## src/rtl/mod_counter_sequencer_if.sv

```systemverilog
// mod_counter_sequencer_if: bus between control logic (master) and the counter sequencer (slave).
// Carries the program-table write port, run control and the counter datapath handshake. Rev 1.0
`default_nettype none

interface mod_counter_sequencer_if #(
    parameter int ADDR_W = 2,
    parameter int REPS_W = 4
);
    logic              cfg_we;
    logic [ADDR_W-1:0] cfg_addr;
    logic [1:0]        cfg_mode;
    logic              cfg_dir;
    logic [REPS_W-1:0] cfg_reps;
    logic [ADDR_W-1:0] cfg_last;
    logic              start;
    logic              abort;
    logic              loop;
    logic [4:0]        cnt_val;
    logic [1:0]        cnt_mode;
    logic              cnt_dir;
    logic              cnt_clr;
    logic              cnt_en;
    logic              busy;
    logic              done;
    logic              cfg_err;
    logic [ADDR_W-1:0] cur_entry;

    modport master (
        output cfg_we, cfg_addr, cfg_mode, cfg_dir, cfg_reps, cfg_last,
        output start, abort, loop, cnt_val,
        input  cnt_mode, cnt_dir, cnt_clr, cnt_en, busy, done, cfg_err, cur_entry
    );

    modport slave (
        input  cfg_we, cfg_addr, cfg_mode, cfg_dir, cfg_reps, cfg_last,
        input  start, abort, loop, cnt_val,
        output cnt_mode, cnt_dir, cnt_clr, cnt_en, busy, done, cfg_err, cur_entry
    );
endinterface

`default_nettype wire

```

## src/rtl/mod_counter_sequencer.sv

```systemverilog
// mod_counter_sequencer: steps a small program table through the mod-2/8/10/16 counter.
// Build option MCS_LOOP_EN: restart the program from entry 0 while `loop` is high. Rev 1.0
`default_nettype none

module mod_counter_sequencer #(
    parameter int ADDR_W = 2,
    parameter int REPS_W = 4
) (
    input  wire logic             clk,
    input  wire logic             reset,
    mod_counter_sequencer_if.slave bus
);
    localparam int ENTRIES = 2 ** ADDR_W;

    typedef struct packed {
        logic [1:0]        mode;
        logic              dir;
        logic [REPS_W-1:0] reps;
    } entry_t;

    typedef enum logic [2:0] {
        S_IDLE = 3'd0,
        S_LOAD = 3'd1,
        S_RUN  = 3'd2,
        S_NEXT = 3'd3,
        S_DONE = 3'd4
    } state_t;

    state_t            state_q, state_d;
    logic [ADDR_W-1:0] idx_q, idx_d;
    logic [ADDR_W-1:0] last_q, last_d;
    logic              pend_q, pend_d;
    logic [REPS_W-1:0] wrap_cnt_q, wrap_cnt_d;
    logic [REPS_W-1:0] reps_q, reps_d;
    logic [1:0]        mode_q, mode_d;
    logic              dir_q, dir_d;
    logic              cfg_err_q, cfg_err_d;

    entry_t            tbl_q [ENTRIES];
    entry_t            cur_w;
    logic              busy_w;
    logic              tbl_we_w;
    logic [4:0]        nm1_w;
    logic [4:0]        term_w;

    assign busy_w   = (state_q == S_LOAD) || (state_q == S_RUN) || (state_q == S_NEXT);
    assign tbl_we_w = bus.cfg_we && !busy_w;
    assign cur_w    = tbl_q[idx_q];

    // The table is storage only; its contents are undefined until written.
    always_ff @(posedge clk) begin
        if (tbl_we_w) begin
            tbl_q[bus.cfg_addr] <= '{mode: bus.cfg_mode, dir: bus.cfg_dir, reps: bus.cfg_reps};
        end
    end

    always_comb begin
        nm1_w = 5'd1;
        case (mode_q)
            2'b00:   nm1_w = 5'd1;
            2'b01:   nm1_w = 5'd7;
            2'b10:   nm1_w = 5'd9;
            default: nm1_w = 5'd15;
        endcase
        term_w = dir_q ? 5'd0 : nm1_w;
    end

    // pend_q marks that entry idx_q has not been evaluated yet; clear means it just finished.
    always_comb begin
        state_d    = state_q;
        idx_d      = idx_q;
        last_d     = last_q;
        pend_d     = pend_q;
        wrap_cnt_d = wrap_cnt_q;
        reps_d     = reps_q;
        mode_d     = mode_q;
        dir_d      = dir_q;
        cfg_err_d  = bus.cfg_we && busy_w;

        if (bus.abort) begin
            state_d = S_IDLE;
        end else begin
            case (state_q)
                S_IDLE, S_DONE: begin
                    if (bus.start) begin
                        last_d  = bus.cfg_last;
                        idx_d   = '0;
                        pend_d  = 1'b1;
                        state_d = S_NEXT;
                    end else begin
                        state_d = S_IDLE;
                    end
                end
                S_NEXT: begin
                    if (pend_q && (cur_w.reps != '0)) begin
                        mode_d  = cur_w.mode;
                        dir_d   = cur_w.dir;
                        reps_d  = cur_w.reps;
                        pend_d  = 1'b0;
                        state_d = S_LOAD;
                    end else if (idx_q == last_q) begin
`ifdef MCS_LOOP_EN
                        if (bus.loop) begin
                            idx_d  = '0;
                            pend_d = 1'b1;
                        end else begin
                            state_d = S_DONE;
                        end
`else
                        state_d = S_DONE;
`endif
                    end else begin
                        idx_d  = idx_q + ADDR_W'(1);
                        pend_d = 1'b1;
                    end
                end
                S_LOAD: begin
                    wrap_cnt_d = '0;
                    state_d    = S_RUN;
                end
                S_RUN: begin
                    if (bus.cnt_val == term_w) begin
                        if (wrap_cnt_q == (reps_q - REPS_W'(1))) begin
                            state_d = S_NEXT;
                        end else begin
                            wrap_cnt_d = wrap_cnt_q + REPS_W'(1);
                        end
                    end
                end
                default: state_d = S_IDLE;
            endcase
        end
    end

    always_ff @(posedge clk or negedge reset) begin
        if (!reset) begin
            state_q    <= S_IDLE;
            idx_q      <= '0;
            last_q     <= '0;
            pend_q     <= 1'b0;
            wrap_cnt_q <= '0;
            reps_q     <= '0;
            mode_q     <= 2'b00;
            dir_q      <= 1'b0;
            cfg_err_q  <= 1'b0;
        end else begin
            state_q    <= state_d;
            idx_q      <= idx_d;
            last_q     <= last_d;
            pend_q     <= pend_d;
            wrap_cnt_q <= wrap_cnt_d;
            reps_q     <= reps_d;
            mode_q     <= mode_d;
            dir_q      <= dir_d;
            cfg_err_q  <= cfg_err_d;
        end
    end

`ifndef MCS_LOOP_EN
    logic unused_loop;
    assign unused_loop = bus.loop;
`endif

    assign bus.cnt_mode  = mode_q;
    assign bus.cnt_dir   = dir_q;
    assign bus.cnt_clr   = (state_q == S_LOAD);
    assign bus.cnt_en    = (state_q == S_RUN);
    assign bus.busy      = busy_w;
    assign bus.done      = (state_q == S_DONE);
    assign bus.cfg_err   = cfg_err_q;
    assign bus.cur_entry = idx_q;

endmodule

`default_nettype wire

```

## src/flat_wrapper.sv

```systemverilog
// flat-port wrapper written by rule: the top's interface ports become plain ports
module mod_counter_sequencer_flat 
#(
    parameter int ADDR_W = 2,
    parameter int REPS_W = 4
)
  (clk, reset, bus_cfg_we, bus_cfg_addr, bus_cfg_mode, bus_cfg_dir, bus_cfg_reps, bus_cfg_last, bus_start, bus_abort, bus_loop, bus_cnt_val, bus_cnt_mode, bus_cnt_dir, bus_cnt_clr, bus_cnt_en, bus_busy, bus_done, bus_cfg_err, bus_cur_entry);
  mod_counter_sequencer_if #(.ADDR_W(ADDR_W), .REPS_W(REPS_W)) bus_i ();
  input  wire logic clk;
  input  wire logic reset;
  input wire logic [$bits(bus_i.cfg_we)-1:0] bus_cfg_we;
  input wire logic [$bits(bus_i.cfg_addr)-1:0] bus_cfg_addr;
  input wire logic [$bits(bus_i.cfg_mode)-1:0] bus_cfg_mode;
  input wire logic [$bits(bus_i.cfg_dir)-1:0] bus_cfg_dir;
  input wire logic [$bits(bus_i.cfg_reps)-1:0] bus_cfg_reps;
  input wire logic [$bits(bus_i.cfg_last)-1:0] bus_cfg_last;
  input wire logic [$bits(bus_i.start)-1:0] bus_start;
  input wire logic [$bits(bus_i.abort)-1:0] bus_abort;
  input wire logic [$bits(bus_i.loop)-1:0] bus_loop;
  input wire logic [$bits(bus_i.cnt_val)-1:0] bus_cnt_val;
  output wire logic [$bits(bus_i.cnt_mode)-1:0] bus_cnt_mode;
  output wire logic [$bits(bus_i.cnt_dir)-1:0] bus_cnt_dir;
  output wire logic [$bits(bus_i.cnt_clr)-1:0] bus_cnt_clr;
  output wire logic [$bits(bus_i.cnt_en)-1:0] bus_cnt_en;
  output wire logic [$bits(bus_i.busy)-1:0] bus_busy;
  output wire logic [$bits(bus_i.done)-1:0] bus_done;
  output wire logic [$bits(bus_i.cfg_err)-1:0] bus_cfg_err;
  output wire logic [$bits(bus_i.cur_entry)-1:0] bus_cur_entry;
  assign bus_i.cfg_we = bus_cfg_we;
  assign bus_i.cfg_addr = bus_cfg_addr;
  assign bus_i.cfg_mode = bus_cfg_mode;
  assign bus_i.cfg_dir = bus_cfg_dir;
  assign bus_i.cfg_reps = bus_cfg_reps;
  assign bus_i.cfg_last = bus_cfg_last;
  assign bus_i.start = bus_start;
  assign bus_i.abort = bus_abort;
  assign bus_i.loop = bus_loop;
  assign bus_i.cnt_val = bus_cnt_val;
  assign bus_cnt_mode = bus_i.cnt_mode;
  assign bus_cnt_dir = bus_i.cnt_dir;
  assign bus_cnt_clr = bus_i.cnt_clr;
  assign bus_cnt_en = bus_i.cnt_en;
  assign bus_busy = bus_i.busy;
  assign bus_done = bus_i.done;
  assign bus_cfg_err = bus_i.cfg_err;
  assign bus_cur_entry = bus_i.cur_entry;
  mod_counter_sequencer #(.ADDR_W(ADDR_W), .REPS_W(REPS_W)) u_core (.clk(clk), .reset(reset), .bus(bus_i));
endmodule
```

## config.mk

```make
export PLATFORM = ihp-sg13g2
export DESIGN_NAME = mod_counter_sequencer_flat
export DESIGN_NICKNAME = d
export VERILOG_FILES = /design/src/rtl/mod_counter_sequencer_if.sv /design/src/rtl/mod_counter_sequencer.sv /design/src/flat_wrapper.sv
export SDC_FILE = /design/constraint.sdc
export NUM_CORES = 1
export LEC_CHECK = 0
export BUFFER_PORTS_ARGS = -buffer_cell sg13g2_buf_2
export CAP_MARGIN = 20
export CORE_ASPECT_RATIO = 0.7
export CORE_MARGIN = 20
export CORE_UTILIZATION = 45
export DETAILED_ROUTE_END_ITERATION = 10
export PLACE_DENSITY = 0.64
export SYNTH_ARGS = -nofsm -noshare
export SYNTH_HDL_FRONTEND = slang
export SYNTH_SLANG_ARGS = --single-unit
```

## constraint.sdc

```tcl
create_clock -name clk -period 1.4 [get_ports clk]
set_input_delay 0.42 -clock clk [delete_from_list [all_inputs] [get_ports clk]]
set_output_delay 0.42 -clock clk [all_outputs]
set_load 0.02 [all_outputs]
```

==> metrics.md <==
| Metric | Value |
|---|---|
| DIE WIDTH | 157.2 um |
| Synth-to-Final Area Change | 16.65% |
| Synth top area share | 0.5436 |
| Crit Path Category | flip-flop to flip-flop |
| Grt ovf | 0 |
| Synth top area cells | dfrbpq_1 (54%), mux2_1 (16%), mux4_1 (6.2%) |
| Pins over their fanout limit | 0 |
| Design area | 5046 um^2 |
| DRT iter0 DRCs | 54 |
| DR DRC count | 0 |
| Status | completed |
| Tap cells | 0 |
| Synth warn | 1 |
| H-Tree Depth | 3 |
| Worst EP required | 1.51 ns |
| Worst Path Arrival | 1.44 ns |
| Worst Hold Class | flip-flop to flip-flop |
| Total GRT Usage | 0.05107 |
| Via-to-Cell Ratio | 5.623 |
| WHS | 0.3045 ns |
| I/O Buffers | 30 |
| Crit path capture type | flip-flop |
| Most common flop cell mapped by yosys | dfrbpq_1 |
| Hold Violations, Final | 0 |
| Post-Syn Area | 4326 um^2 |
| Ratio of cells with drive above 1 in the final layout | 0.1851 |
| WL per Instance | 24.02 um |
| Synth Instances | 197 |
| Cell variety after synth | 34 |
| Final setup fails | 0 |
| Most frequent cells in the layout | dfrbpq_1 (48), mux2_1 (38), buf_2 (33) |
| Final-layout fill cell count | 473 |
| Final Slew Violations | 0 |
| DRT Pass-1 Iters | 4 |
| Worst-path clk slew | 0.05 ns |
| Fin crit period | 1.331 ns |
| DIE AREA | 19,180 um^2 |
| Setup Buffers After CTS | 0 |
| Post-layout util | 0.5722 |
| CP Launch Type | flip-flop |
| Pwr per Cell Area | 887.9 nW/um^2 |
| Max-Cap Viols | 0 |
| Core area | 8818 um^2 |
| Global-route wire length before repair | 10,590 um |
| Post-DP HPWL | 5344 um |
| Syn avg cell area | 21.96 um^2 |
| CTS Buf Count | 9 |
| WL final | 6750 um |
| Clock Skew | 0.005841 ns |
| Crit path max fanout | 7 |
| RSZ-0062 raised after global routing | no |
| TritonCTS clock tree | done |
| Setup TNS Final | 0 ns |
| Top Ports | 32 |
| Least-Margin Pin Slew | 0.2103 ns |
| Slew HR | 0.9161 |
| CTS Buffer Depth | 2 |
| Vias in the first global route | 1,755 |
| VDD IR max | 8.322 mV |
| Initial antenna violation count | 0 |
| Period utilization | 0.9508 |
| Clock latency on the worst-skew pair | 0.23 ns |
| Seq/Total Area, Yosys | 0.5436 |
| Hold-fix buffers, CTS | 0 |
| FMAX | 751.2 MHz |
| Commonest non-fill, non-tap cell in the layout | dfrbpq_1 |
| Area after DPL | 4915 um^2 |
| Final nets | 305 |
| Largest net degree at the start of global routing | 9 |
| DRT antenna net count | 0 |
| Die Y | 122.0 um |
| Placer Congestion | 0.5047 |
| Diode count | 0 |
| TritonCTS Sinks | 48 |
| Root Buffer | buf_4 |
| LEAKAGE | 0.2625 uW |
| Vias | 1,580 |
| Row count | 20 |
| Synth Register Bits | 48 |
| Most area-hungry cell type in the Yosys netlist | dfrbpq_1 |
| Initial Util | 0.4905 |
| Cts repair resizes | 0 |
[power breakdown]
part           switching, uW  total (uW)  internal (uW)
Combinational            442        1080            634
Clock                    279         515            236
Sequential               232        2890           2660
[worst paths after layout]
kind                                    startpoint                      to  slack [ns]  cells past startpoint
max                        u_core.bus.cur_entry[0]      u_core.bus.cnt_dir        0.07                      7
max in group asynchronous                    reset      u_core.bus.cfg_err        0.68                      2
min                                  u_core.pend_q           u_core.pend_q        0.30                      2
max reg2reg                u_core.bus.cur_entry[0]      u_core.bus.cnt_dir        0.07                      7
min reg2reg                          u_core.pend_q           u_core.pend_q        0.30                      2
min in group asynchronous                    reset  u_core.bus.cnt_mode[1]        0.45                      1
[routing by layer]
| layer | vias to the layer above | GRT usage | routed length [um] |
|---|---|---|---|
| Metal4 | 0 | 0 | 20 |
| Metal5 | - | 0 | 0 |
| Metal3 | 6 | 0.09192 | 3366 |
| Metal1 | 891 | - | - |
| Metal2 | 683 | 0.1150 | 3363 |
[area by class of cell]
type	instances	area [um^2]	share of cell area
inverter	15	83.46	0.01654
multi-input combinational	128	1793	0.3553
timing repair buffer	53	484.4	0.09601
sequential	48	2351	0.4660
clock buffer	9	130.6	0.02589
tie	28	203.2	0.04027
[metrics by stage]
step	instances	setup WS (ns)	total power, uW
finish	281	0.06882	4480
global placement	272	0.002480	3979
detailed placement	272	0.002082	4003
global route	281	0.006727	4701
CTS	281	0.06813	4517
floorplan	224	0.04097	3657
[cell usage after synthesis, types with 4 or more instances]
master	number
a21oi_1	4
mux4_1	7
nor2_1	10
inv_1	14
mux2_1	38
dfrbpq_1	48
xnor2_1	4
nand3_1	5
nor2b_1	4
o21ai_1	10
nor3_1	5
nand2b_1	7
a22oi_1	5
and2_1	5
[kinds of logic after synthesis]
| kind of cell | count (synthesis) | share of synthesized area |
|---|---|---|
| buffers and inverters | 20 | 0.04027 |
| AOI/OAI and AO/OA | 24 | 0.05784 |
| xor gates and xnor gates | 5 | 0.01678 |
| DFF | 48 | 0.5436 |
| muxes | 45 | 0.2211 |
| and+or+nand+nor | 54 | 0.1187 |
| other | 1 | 0.001678 |
[flip-flops by register name, indices dropped and copies added, names as in the netlist, 2 cells and up]
signal / flops
u_core.bus.cur_entry: 2
u_core.wrap_cnt_q: 4
u_core.bus.cnt_mode: 2
u_core.last_q: 2
u_core.state_q: 3
u_core.reps_q: 4
u_core.tbl_q: 28
[worst max-delay path, stage by stage, from the launching register on]
cell	delay [ns]
dfrbpq_1	0.20
buf_2	0.12
mux4_1	0.25
nor4_1	0.15
nand2b_2	0.15
nor2_2	0.04
nand2_2	0.10
mux2_1	0.18
(Power assumes the default switching activity.)
